`config.mk`:
```
export PLATFORM = ihp-sg13g2
export DESIGN_NAME = an_rx_cic
export DESIGN_NICKNAME = d
export VERILOG_FILES = /design/src/rtl/an_rx_cic.sv
export SDC_FILE = /design/constraint.sdc
export NUM_CORES = 1
export LEC_CHECK = 0
export BUFFER_PORTS_ARGS = -buffer_cell sg13g2_buf_2
export CAP_MARGIN = 20
export CORE_ASPECT_RATIO = 1.5
export CORE_UTILIZATION = 35
export CTS_CLUSTER_SIZE = 7
export DETAILED_ROUTE_END_ITERATION = 10
export SYNTH_ARGS = -nofsm -noshare
export SYNTH_HDL_FRONTEND = slang
export SYNTH_SLANG_ARGS = --single-unit
```
`constraint.sdc`:
```
create_clock -name CK_i -period 10 [get_ports CK_i]
set_input_delay 2 -clock CK_i [delete_from_list [all_inputs] [get_ports CK_i]]
set_output_delay 2 -clock CK_i [all_outputs]
set_load 0.005 [all_outputs]
```
`src/rtl/an_rx_cic.sv`:
```
// an_rx_cic: 3rd-order CIC decimator recovering 16-bit PCM from a 1-bit
// delta-sigma stream, with a valid/ready output register and sticky flags.
// Optional macro AN_RX_CIC_DIFF_CHK_EN compiles in the DS/XDS complement check.
// C_DECIM_RATIO must be one of 32, 64, 128 or 256.
module an_rx_cic #(
  parameter int C_DECIM_RATIO  = 64,
  parameter int C_SIM_NO_PRIME = 0
) (
  input  logic               CK_i,
  input  logic               RST_i,
  input  logic               DS_i,
  input  logic               XDS_i,
  input  logic               DS_EN_i,
  output logic signed [15:0] PCMs_o,
  output logic               PCM_VALID_o,
  input  logic               PCM_READY_i,
  output logic               OVR_o,
  input  logic               ERR_CLR_i,
  output logic               DIFF_ERR_o
);

  localparam int LOG2R = $clog2(C_DECIM_RATIO);
  localparam int W     = 3 * LOG2R + 2;
  localparam int SHIFT = 3 * LOG2R - 15;
  localparam logic [LOG2R-1:0]     CNT_LAST = LOG2R'(C_DECIM_RATIO - 1);
  localparam logic signed [W-1:0]  SAT_HI   = W'(32767);
  localparam logic signed [W-1:0]  SAT_LO   = W'(-32768);

  // filter state
  logic [LOG2R-1:0]    cnt_q, cnt_d;
  logic [W-1:0]        int1_q, int1_d, int2_q, int2_d, int3_q, int3_d;
  logic [W-1:0]        dly1_q, dly1_d, dly2_q, dly2_d, dly3_q, dly3_d;
  logic signed [W-1:0] y_q, y_d;
  logic signed [15:0]  sat_q, sat_d;
  // vld_pipe[0]: comb output registered, vld_pipe[1]: saturated sample ready
  logic [1:0]          vld_pipe_q, vld_pipe_d;
  logic [1:0]          prime_q, prime_d;
  // output register and flags
  logic signed [15:0]  pcm_q, pcm_d;
  logic                valid_q, valid_d;
  logic                ovr_q, ovr_d;
  logic                diff_q, diff_d;

  logic [W-1:0]        x;
  logic                dec;
  logic [W-1:0]        c1, c2, c3;
  logic signed [W-1:0] ys;
  logic                priming;
  logic                hshk;
  logic                diff_set;

  // integrators at input rate; combs run only on the decimation bit
  always_comb begin
    x      = DS_i ? W'(1) : '1;
    dec    = DS_EN_i && (cnt_q == CNT_LAST);
    cnt_d  = cnt_q;
    int1_d = int1_q;
    int2_d = int2_q;
    int3_d = int3_q;
    if (DS_EN_i) begin
      cnt_d  = cnt_q + 1'b1;
      int1_d = int1_q + x;
      int2_d = int2_q + int1_q;
      int3_d = int3_q + int2_q;
    end
    c1     = int3_d - dly1_q;
    c2     = c1 - dly2_q;
    c3     = c2 - dly3_q;
    dly1_d = dly1_q;
    dly2_d = dly2_q;
    dly3_d = dly3_q;
    y_d    = y_q;
    if (dec) begin
      dly1_d = int3_d;
      dly2_d = c1;
      dly3_d = c2;
      y_d    = c3;
    end
    vld_pipe_d = {vld_pipe_q[0], dec};
  end

  // scale the comb output to 16 bits and clamp full-scale to the PCM range
  always_comb begin
    ys    = y_q >>> SHIFT;
    sat_d = sat_q;
    if (vld_pipe_q[0]) begin
      if (ys > SAT_HI)      sat_d = 16'sh7fff;
      else if (ys < SAT_LO) sat_d = 16'sh8000;
      else                  sat_d = ys[15:0];
    end
  end

  // output register: drop priming samples, handshake, overwrite on overrun
  always_comb begin
    priming = (C_SIM_NO_PRIME == 0) && (prime_q != 2'd3);
    hshk    = valid_q && PCM_READY_i;
    prime_d = prime_q;
    pcm_d   = pcm_q;
    valid_d = valid_q && !hshk;
    ovr_d   = ovr_q && !ERR_CLR_i;
    if (vld_pipe_q[1]) begin
      if (priming) begin
        prime_d = prime_q + 2'd1;
      end else begin
        pcm_d   = sat_q;
        valid_d = 1'b1;
        if (valid_q && !PCM_READY_i) ovr_d = 1'b1;
      end
    end
  end

`ifdef AN_RX_CIC_DIFF_CHK_EN
  // complement check: a valid stream pair never has DS equal to XDS
  always_comb begin
    diff_set = DS_EN_i && (DS_i == XDS_i);
    diff_d   = diff_set || (diff_q && !ERR_CLR_i);
  end
`else
  logic unused_xds;
  assign unused_xds = XDS_i;
  // check compiled out: flag held low
  always_comb begin
    diff_set = 1'b0;
    diff_d   = 1'b0;
  end
`endif

  // state registers with synchronous reset
  always_ff @(posedge CK_i) begin
    if (RST_i) begin
      cnt_q      <= '0;
      int1_q     <= '0;
      int2_q     <= '0;
      int3_q     <= '0;
      dly1_q     <= '0;
      dly2_q     <= '0;
      dly3_q     <= '0;
      y_q        <= '0;
      sat_q      <= '0;
      vld_pipe_q <= '0;
      prime_q    <= '0;
      pcm_q      <= '0;
      valid_q    <= 1'b0;
      ovr_q      <= 1'b0;
      diff_q     <= 1'b0;
    end else begin
      cnt_q      <= cnt_d;
      int1_q     <= int1_d;
      int2_q     <= int2_d;
      int3_q     <= int3_d;
      dly1_q     <= dly1_d;
      dly2_q     <= dly2_d;
      dly3_q     <= dly3_d;
      y_q        <= y_d;
      sat_q      <= sat_d;
      vld_pipe_q <= vld_pipe_d;
      prime_q    <= prime_d;
      pcm_q      <= pcm_d;
      valid_q    <= valid_d;
      ovr_q      <= ovr_d;
      diff_q     <= diff_d;
    end
  end

  assign PCMs_o      = pcm_q;
  assign PCM_VALID_o = valid_q;
  assign OVR_o       = ovr_q;
  assign DIFF_ERR_o  = diff_q;

endmodule

```
==> After elaboration in Yosys (flattened, before gate mapping) <==
Cells that the tools add are included.
W data, S select, Z words.
{ "classes": {"add_sub_neg": 8, "mul": 0, "n_div": 0, "n_lt_le_gt_ge": 2, "n_eq_ne": 2, "shifts": 0, "muxes": 9, "bitwise": 1, "reduce_logical": 10} }
{ "op_table": {"columns": ["op", "n"], "rows": [
  ["$add A20 B20 Y20", 3],
  ["$sub A20 B20 Y20", 3],
  ["$mux W20", 2],
  ["$mux W16", 2],
  ["$gt A17 B16 Y1 const B", 1],
  ["$lt A17 B16 Y1 const B", 1],
  ["$add A6 B1 Y6 const B", 1],
  ["$eq A6 B6 Y1 const B", 1],
  ["$logic_and A1 B1 Y1", 5],
  ["$mux W1", 5],
  ["$reduce_and A2 Y1", 2],
  ["$logic_not A1 Y1", 3],
  ["$add A2 B1 Y2 const B", 1],
  ["$ne A2 B2 Y1 const B", 1],
  ["$not A1 Y1", 1]
]} }
{ "totals": {"register_bits": 184, "latchBits": 0, "ramBits": 0, "rom_bits": 0, "elab_cells": 46, "memories": 0} }

==> Longest topological paths before layout <==
Gate-level depths: netlist (run 1).
{ "depth": {"depth_word": 5, "mapped_depth": 39, "ltp_nobuf": 24} }

==> Least setup slack after synthesis (run 1) <==
OpenSTA, ideal clock, no wires.
{ "synth_timing": {"kind": "in2reg", "start": "in DS_EN_i", "end": "reg y_q[19]", "arrival_time_ns": 5.931, "required_ns": 9.884, "path_slack_ns": 3.953, "stages": 36, "path_cell_list": "buf_2 > nand2b_1 > mux2_1 > xor2_1 > a221oi_1 > buf_1 > a21o_1 > buf_2 > a21oi_2 > a221oi_1 > buf_4 > o21ai_1 > buf_4 > a221oi_1 > or3_1 > buf_4 > xnor2_1 > buf_2 > a221oi_1 > and4_2 > or4_1 > buf_8 > xnor2_1 > nand2b_1 > nand4_1 > buf_4 > a221oi_1 > nand3_1 > buf_4 > a221oi_1 > buf_2 > and3_2 > buf_8 > a221oi_1 > nor4_2 > or3_1"} }
{ "synth_via": {"elab_chain_len": 4, "word_cells_on_any_way": 5, "cone_classes": "3 x add/sub; 1 x mux; 1 x reduce/logical"} }
{ "synth_lines": {"columns": ["item", "line_no", "source"], "rows": [
  ["start: declaration", "13", "input logic DS_EN_i,"],
  ["$mux W20", "60", "if (DS_EN_i) begin"],
  ["$sub A20 B20 Y20", "66", "c1 = int3_d - dly1_q;"],
  ["$sub A20 B20 Y20", "67", "c2 = c1 - dly2_q;"],
  ["$sub A20 B20 Y20", "68", "c3 = c2 - dly3_q;"],
  ["end signal: assignment", "154", "y_q <= y_d;"],
  ["end: declaration", "33", "logic signed [W-1:0] y_q, y_d;"]
]} }
Several ways; a longest one is shown, not always the timed one.
A chain may end at the register's enable or synchronous reset.

==> Worst setup path after layout (run 1) <==
Same ends and word-level chain as after synthesis.

==> results.yml, run 1 <==
outcome:
  status: "complete, but fails checks"
  violations: "max-fanout violations"
hold_path:
  hold_class: "reg2reg"
  min_delay_path_depth: 2
  hold_path_end: "PCMs_o[3]"
  min_from: "sat_q[3]"
clock_tree:
  tritoncts: "built"
  htree_num_levels: 5
  cts_root_buf: "buf_16"
  clockBufferDepth: 3
  clock_latency_ns: 0.30
  cts_setup_buffers: 0
  cts_hold_buf: 0
  numCtsBuffers: 49
  numClockSinks: 181
  cts-resized-gates: 0
  clk_pin_slew_ns: 0.02
synthesis:
  synth_seq_area_share_pct: 33.6
  ys_seq_elements: 181
  yosysUniqueCellTypes: 49
  synth_area_leaders: "dfrbpq_1 (34%), nor2_1 (7.9%), xnor2_1 (7.4%), nand2_1 (4.6%), a21oi_1 (4.5%)"
  synth_top_area_cell: "dfrbpq_1"
  synth_top_flop_cell: "dfrbpq_1"
  syn_inst: 1947
  synth_warnings: 1
  synth_area_um2: 26400
  netlist.area_leader.share_pct: 33.6
  synth.avg_cell_area_um2: 13.6
route:
  antenna_left: 0
  route.vias.total: 12300
  first_iter_violations: 516
  viasPerCell: 5.94
  drc: 0
  drt-metal2-wl_um: 25200
  dr.pass1.iters: 4
  routed_wirelength_um: 41200
  wl_metal4_um: 1340
  wire_per_inst_um: 19.9
  metal3_length_um: 14600
placement:
  dp.final_hpwl_um: 31500
  placed_cell_area_um2: 26100
  portBuffers: 23
  finalWeightedCongestion: 0.450
pwr:
  total_power_mw: 2.35
  p_sw_share_pct: 20.9
  ir_worst_vdd_uv: 2920
  p_sw_mw: 0.491
  seqPwrFrac_pct: 44.6
  pwr-share-clk_pct: 42.4
  internal_power_mw: 1.86
  p_leak_nw: 3000
  power_density_nw_per_um2: 82.9
  power.share.combinational_pct: 13.0
critical_path:
  start_kind: "input pin"
  reg2reg_from: "int3_q[1]"
  r2r_cells: 24
  critPathBufInv: 2
  worstSetupEndpointType: "register"
  critical-path-top-delay-family: "compound AO/OA/AOI/OAI gates"
  r2r_end: "y_q[19]"
  critPathMaxStageDelay_ns: 0.37
  cp_common_cell: "a221oi_1"
  worstPathMaxFanout: 8
  crit_arrival_ns: 7.41
  slowest_stage: "a221oi_1"
  r2r_slack_ns: 4.29
  critPathKind: "in2reg"
  required_ns: 10.18
die:
  num_rows: 88
  nWellTaps: 0
  die_w_um: 259
  die_area_um2: 96400
  fp.dieH_um: 372
  initial_utilization_pct: 35.5
  core_um2: 74400
  ios: 26
sta:
  fin_setup_tns_ns: 0
  fin_crit_ns: 7.23
  fin_crit_sh_pct: 72.3
  tightestPinTransition_ns: 0.567
  fmax_ghz: 0.138
  hold_viol: 0
  finClkSkew_ns: 0.0106
  whs_ns: 0.288
  worst_slew_margin_rel_pct: 77.4
  setup_violations: 0
  rsz0062_at_grt: "false"
  drv_fanout: 1
  maxSlewViolCount: 0
grt:
  grt_pass1_wl_um: 68400
  antenna_found_initial: 0
  overflow: 0
  grt_pass1_vias: 11700
  grt_max_degree: 17
  grtUsageTotal_pct: 5.64
cells_and_area:
  layout.nets: 2062
  n_antenna_cell: 0
  finish.instance_area_um2: 28300
  areaGrowthSynthToFinish_pct: 7.24
  layout-drive-gt1-share_pct: 5.81
run:
  cap_viol_max_count: 0
-- cells in the mapped netlist, types with 2 or more instances --
master,count
nand4_1,37
inv_2,2
buf_2,36
or4_2,2
a21o_2,4
nand3b_1,13
a22oi_1,31
buf_1,157
a21oi_2,7
nor3_1,74
xor2_1,39
buf_16,5
mux2_1,16
nand2_1,166
nor4_2,7
or4_1,13
and3_1,21
nand3_1,70
nor2_2,3
buf_8,17
or2_1,32
and3_2,3
a221oi_1,40
a21o_1,39
nand2b_1,29
or3_1,19
nor3_2,6
nor2b_2,2
xnor2_1,134
nor2_1,287
a21oi_1,132
nand2_2,5
buf_4,40
and4_1,15
dfrbpq_1,181
nor4_1,21
inv_1,60
and2_1,43
nor2b_1,16
o21ai_1,114
-- registers in the layout, indices dropped and copies added, names as in the netlist --
| name | count |
|---|---|
| dly3_q | 20 |
| dly2_q | 20 |
| prime_q | 2 |
| int1_q | 20 |
| y_q | 17 |
| vld_pipe_q | 2 |
| PCM_VALID_o | 1 |
| PCMs_o | 16 |
| OVR_o | 1 |
| int2_q | 20 |
| cnt_q | 6 |
| sat_q | 16 |
| dly1_q | 20 |
| int3_q | 20 |
-- per-layer routing --
metal,vias to the layer above,share of wire [%],global-route usage [%]
Metal3,271,35,7.38
Metal4,4,3.3,0.0538
Metal5,-,0.029,0
Metal1,6710,-,-
Metal2,5284,61,16.1
-- through the flow --
step | setup WS [ns] | std cells | util [%]
3_3_place_gp | 2.60 | 2004 | 35.0
3_5_place_dp | 2.47 | 2004 | 35.0
2_1_floorplan | 3.95 | 2127 | -
6_report | 2.77 | 2064 | 38.1
5_1_grt | 2.32 | 2064 | 38.1
4_1_cts | 2.83 | 2064 | 38.1
-- cell type report --
type | count | area [µm²]
Fill cell | 4773 | 46100
Clock inverter | 11 | 59.9
Timing Repair Buffer | 132 | 1000
Inverter | 63 | 352
Clock buffer | 49 | 2220
Sequential cell | 181 | 8870
Multi-Input combinational cell | 1446 | 14500
Tie cell | 182 | 1320
-- cell families (layout without fill, tap and decap cells) --
group | count (synthesis) | in the layout | share of synthesized area (%)
and+or+nand+nor | 889 | 889 | 29.9
muxes | 17 | 17 | 1.17
DFF | 181 | 181 | 33.6
other | 2 | 182 | 0.0549
AOI/OAI and AO/OA | 367 | 367 | 14.4
buffers and inverters | 318 | 255 | 11.5
xor gates and xnor gates | 173 | 173 | 9.50
-- power groups by stage --
stage	Clock (mW)	Sequential, mW	Combinational, mW
after floorplan	0	1.03	0.310
after global placement	0	1.05	0.292
after detailed placement	0	1.05	0.303
after CTS	1.01	1.05	0.304
after global routing	1.04	1.05	0.342
final	0.997	1.05	0.306
-- how the worst max path moves through the flow --
stage / start / end / slack [ns] / depth (start not counted)
after floorplan: DS_EN_i / y_q[19] / 3.95 / 36
after detailed placement: DS_EN_i / y_q[19] / 2.47 / 26
after global routing: DS_EN_i / y_q[19] / 2.32 / 26
final: DS_EN_i / y_q[19] / 2.77 / 26
after CTS: DS_EN_i / y_q[19] / 2.83 / 26
after global placement: DS_EN_i / y_q[19] / 2.60 / 26
-- worst min-delay path: stages (launching register included) --
cell and delay, ns:
dfrbpq_1 0.17, nand2_1 0.04, a21oi_1 0.05
-- placed cells by master (no fill, tap or decap), types with 3 or more instances in the layout --
master	instances
and3_2	3
a22oi_1	31
nor3_1	74
o21ai_1	114
or2_1	32
nor4_2	7
mux2_1	16
nor2_1	287
or3_1	19
a21o_1	39
nor2_2	3
nand4_1	37
nor4_1	21
nor3_2	6
inv_1	71
buf_2	23
a21oi_2	7
and2_1	43
nor2b_1	16
nand2_2	5
xnor2_1	134
or4_1	13
buf_16	49
dfrbpq_1	181
a21o_2	4
nand3b_1	13
and4_1	15
nand2_1	166
nand3_1	70
a221oi_1	40
buf_1	109
nand2b_1	29
xor2_1	39
and3_1	21
tiehi	181
a21oi_1	132
(Power assumes the default switching activity.)
==> run 2, diff against run 1 <==
==> constraint.sdc (replaced) <==
create_clock -name CK_i -period 6.1 [get_ports CK_i]
set_input_delay 1.22 -clock CK_i [delete_from_list [all_inputs] [get_ports CK_i]]
set_output_delay 1.22 -clock CK_i [all_outputs]
set_load 0.005 [all_outputs]
==> run 2 against run 1 <==
  * The run still ends with max-fanout violations unresolved
  * Design area is 0.29% higher
  * First-iteration DRC count is 26% higher
  * Combinational power grew 65%
  * Core utilization is 0.11 points higher
  * Sequential share of layout area shrank 0.092 points
  * Routed wire length shrank 1.3%
  * Non-clock buffer count up 11
  * Hold slack better by 0.0017 ns
  * Via count up 0.14%
==> results.yml, run 2 (same netlist as run 1, synthesis figures left out) <==
route:
  first_iter_violations: 648
  viasPerCell: 5.92
  antenna_left: 0
  wire_per_inst_um: 19.6
  routed_wirelength_um: 40600
  route.vias.total: 12300
  drc: 0
  dr.pass1.iters: 5
grt:
  grtUsageTotal_pct: 5.58
  grt_pass1_wl_um: 67800
  antenna_found_initial: 0
  grt_max_degree: 17
  grt_pass1_vias: 11700
  overflow: 0
hold_path:
  min_delay_path_depth: 2
  hold_class: "reg2reg"
cells_and_area:
  final_common_cell: "nor2_1"
  n_antenna_cell: 0
  layout-drive-gt1-share_pct: 5.88
  final_util_pct: 38.2
  layout.nets: 2073
  areaGrowthSynthToFinish_pct: 7.56
  finish.instance_area_um2: 28400
  final_cell_mix: "nor2_1 (287), dfrbpq_1 (181), tiehi (181)"
clock_tree:
  numCtsBuffers: 49
  clock_latency_ns: 0.30
  numClockSinks: 181
  cts_root_buf: "buf_16"
  clockBufferDepth: 3
  clk_pin_slew_ns: 0.02
  htree_num_levels: 5
  cts_hold_buf: 0
  cts-resized-gates: 0
  tritoncts: "built"
critical_path:
  start_kind: "input pin"
  crit_arrival_ns: 5.86
  required_ns: 6.28
  critPathKind: "in2reg"
  worstSetupEndpointType: "register"
  r2r_cells: 24
  worstPathMaxFanout: 8
die:
  num_rows: 88
  die_w_um: 259
  fp.dieH_um: 372
  core_um2: 74400
  initial_utilization_pct: 35.5
  ios: 26
  die_area_um2: 96400
  nWellTaps: 0
pwr:
  ir_worst_vdd_uv: 2550
  total_power_mw: 3.85
  power_density_nw_per_um2: 135
  p_leak_nw: 3000
sta:
  tightestPinTransition_ns: 0.444
  fin_setup_tns_ns: 0
  hold_viol: 0
  maxSlewViolCount: 0
  finClkSkew_ns: 0.00484
  drv_fanout: 1
  worst_slew_margin_rel_pct: 82.3
  whs_ns: 0.290
  fin_crit_ns: 5.69
  rsz0062_at_grt: "false"
  fmax_ghz: 0.176
  fin_crit_sh_pct: 93.2
  setup_violations: 0
run:
  cap_viol_max_count: 0
placement:
  dp.final_hpwl_um: 31200
  portBuffers: 23
  finalWeightedCongestion: 0.453
  placed_cell_area_um2: 26100
outcome:
  status: "complete, but fails checks"
  violations: "max-fanout violations"
## run 2: cell count changes in the layout (fill, tap and decap cells not counted)
cell   before  now
buf_1     109  118
buf_2      23   25
## run 2: final cells by class
cell class              count  area [µm²]
clock buffers              49        2220
inverters                  63         352
repair buffers            143        1080
clock inverters            11        59.9
tie cells                 182        1320
fillers                  4767       46000
flip-flops and latches    181        8870
multi-input cells        1446       14500
## run 2: stage by stage
| step | std cells | setup WS, ns |
|---|---|---|
| 2_1_floorplan | 2127 | 0.833 |
| 3_3_place_gp | 2011 | 0.0752 |
| 3_5_place_dp | 2011 | -0.0119 |
| 4_1_cts | 2071 | 0.331 |
| 5_1_grt | 2075 | 0.0278 |
| 6_report | 2075 | 0.412 |
## run 2: path summary, 6_finish.rpt
kind,start,endpoint,slack (ns)
worst max register to register,int2_q[1],y_q[19],0.63
worst min-delay path,sat_q[3],PCMs_o[3],0.29
worst max-delay path,DS_EN_i,y_q[19],0.41
worst min register to register,sat_q[3],PCMs_o[3],0.29
## run 2: routing by layer
metal | global-route usage [%] | routed length (µm)
Metal2 | 16.1 | 24700
Metal3 | 7.25 | 14500
Metal4 | 0 | 1400
Metal5 | 0 | 0
## run 2: report_power, final
group / internal (mW) / switching (mW)
sequential: 1.67 / 0.0419
clock: 1.17 / 0.454
combinational: 0.206 / 0.299
## run 2: worst max-delay path, stage by stage
cell,delay (ns)
buf_2,0.15
nand2b_1,0.09
mux2_1,0.17
xor2_1,0.14
a221oi_1,0.29
a21o_1,0.19
a21oi_2,0.11
a221oi_1,0.24
nor4_1,0.11
a221oi_1,0.20
or3_1,0.19
xnor2_1,0.22
a221oi_1,0.21
and4_2,0.23
or4_1,0.17
a21oi_2,0.12
a221oi_1,0.18
a221oi_1,0.14
o21ai_1,0.34
a221oi_1,0.15
a221oi_1,0.28
nand3_1,0.26
a221oi_1,0.22
nor4_2,0.08
or3_1,0.16
## run 2: timing repair
action / 4_1_cts / 5_1_grt
setup buffers: 0 / 4
setup endpoints to repair: 0 / 2
hold endpoints to repair: 0 / 0
==> run 3, diff against run 2 <==
--- a/config.mk
+++ b/config.mk
@@ -11,6 +11,8 @@
 export CORE_UTILIZATION = 35
 export CTS_CLUSTER_SIZE = 7
 export DETAILED_ROUTE_END_ITERATION = 10
+export GPL_TIMING_DRIVEN = 0
+export REMOVE_ABC_BUFFERS = 1
 export SYNTH_ARGS = -nofsm -noshare
 export SYNTH_HDL_FRONTEND = slang
 export SYNTH_SLANG_ARGS = --single-unit
==> constraint.sdc (replaced) <==
create_clock -name CK_i -period 7 [get_ports CK_i]
set_input_delay 1.4 -clock CK_i [delete_from_list [all_inputs] [get_ports CK_i]]
set_output_delay 1.4 -clock CK_i [all_outputs]
set_load 0.005 [all_outputs]
==> run 3 against run 2 <==
  * The flow still finishes with violations (max-fanout violations)
  * Count of clock-buffer cells in the layout is the same
  * Flip-flop and latch count is the same
  * Via count grew 2.3%
  * Global-route usage grew 0.45 points
  * Clock skew is essentially flat
  * Sequential power shrank 13%
  * Hold slack gained 0.0019 ns
  * Die area is the same
  * Core utilization grew 0.14 points
==> results.yml, run 3 (same netlist as run 1, synthesis figures left out) <==
hold_path:
  hold_path_end: "PCMs_o[3]"
  min_from: "sat_q[3]"
  min_delay_path_depth: 2
  hold_class: "reg2reg"
clock_tree:
  clk_pin_slew_ns: 0.02
  cts_root_buf: "buf_16"
  cts_hold_buf: 0
  cts-resized-gates: 0
  clockBufferDepth: 3
  numClockSinks: 181
  cts_setup_buffers: 0
  htree_num_levels: 5
  clock_latency_ns: 0.30
  numCtsBuffers: 49
  tritoncts: "built"
sta:
  hold_viol: 0
  drv_fanout: 1
  whs_ns: 0.292
  setup_violations: 0
  finClkSkew_ns: 0.00444
  tightestPinTransition_ns: 0.630
  fin_setup_tns_ns: 0
  fin_crit_sh_pct: 93.0
  rsz0062_at_grt: "false"
  setup_ws_ns: 0.491
  maxSlewViolCount: 0
  fmax_ghz: 0.154
  fin_crit_ns: 6.51
  worst_slew_margin_rel_pct: 74.9
pwr:
  total_power_mw: 3.36
  ir_worst_vdd_uv: 1570
  p_leak_nw: 3000
  power_density_nw_per_um2: 118
die:
  initial_utilization_pct: 35.5
  die_area_um2: 96400
  die_w_um: 259
  fp.dieH_um: 372
  ios: 26
  num_rows: 88
  core_um2: 74400
  nWellTaps: 0
cells_and_area:
  final_util_pct: 38.3
  layout.nets: 2087
  final_cells: 2089
  areaGrowthSynthToFinish_pct: 7.96
  layout-drive-gt1-share_pct: 5.94
  final_common_cell: "nor2_1"
  n_antenna_cell: 0
  finish.instance_area_um2: 28500
  final_cell_mix: "nor2_1 (287), dfrbpq_1 (181), tiehi (181)"
critical_path:
  start_kind: "input pin"
  critPathKind: "in2reg"
  critPathMaxStageDelay_ns: 0.32
  slowest_stage: "a221oi_1"
  crit_arrival_ns: 6.68
  required_ns: 7.18
  worstSetupEndpointType: "register"
  r2r_cells: 24
  r2r_end: "y_q[19]"
  worstPathMaxFanout: 8
  reg2reg_from: "int2_q[0]"
  r2r_slack_ns: 1.53
placement:
  portBuffers: 23
  finalWeightedCongestion: 0.449
  placed_cell_area_um2: 26100
  dp.cells: 2013
  dp.final_hpwl_um: 33300
  post-place-ws_ns: -0.288
grt:
  overflow: 0
  grt_pass1_wl_um: 72300
  antenna_found_initial: 1
  grtUsageTotal_pct: 6.03
  grt_max_degree: 17
  grt_pass1_vias: 12000
route:
  routed_wirelength_um: 43900
  drc: 0
  first_iter_violations: 762
  wire_per_inst_um: 21.0
  antenna_left: 0
  route.vias.total: 12600
  viasPerCell: 6.02
  dr.pass1.iters: 5
outcome:
  status: "complete, but fails checks"
  violations: "max-fanout violations"
run:
  cap_viol_max_count: 0
==> run 3: changes by cell type in the layout (fill, tap and decap cells not counted) <==
| cell | delta |
|---|---|
| buf_1 | +12 |
| buf_2 | +2 |
==> run 3: worst max-delay path, delay by kind of cell <==
kind            cells  cell delay, ns
xor+xnor            3            0.60
simple gates        8            1.29
compound gates     11            2.03
buf+inv             9            1.37
==> run 3: worst max-delay path by stage <==
stage / startpoint / endpoint / slack [ns] / depth (start not counted)
after global routing: DS_EN_i / y_q[19] / 0.06 / 31
after CTS: DS_EN_i / y_q[19] / 0.06 / 29
after global placement: DS_EN_i / y_q[19] / -0.51 / 24
final: DS_EN_i / y_q[19] / 0.49 / 31
after floorplan: DS_EN_i / y_q[19] / 1.39 / 24
after detailed placement: DS_EN_i / y_q[19] / -0.29 / 29
==> run 3: layout make-up <==
| class | count | area [µm²] |
|---|---|---|
| Clock inverter | 11 | 59.9 |
| Inverter | 63 | 352 |
| Fill cell | 4719 | 45900 |
| Tie cell | 182 | 1320 |
| Timing Repair Buffer | 157 | 1190 |
| Sequential cell | 181 | 8870 |
| Clock buffer | 49 | 2220 |
| Multi-Input combinational cell | 1446 | 14500 |
==> run 3: per-layer routing <==
metal	wire length [µm]	up-vias	GRT usage, %
Metal3	15900	257	7.86
Metal4	1450	0	0.121
Metal2	26600	5574	17.2
Metal5	0	-	0
Metal1	-	6740	-
==> run 3: power breakdown <==
group / internal [mW] / switching (mW)
logic: 0.178 / 0.269
clock network: 1.02 / 0.397
registers: 1.46 / 0.0347
total: 2.66 / 0.700
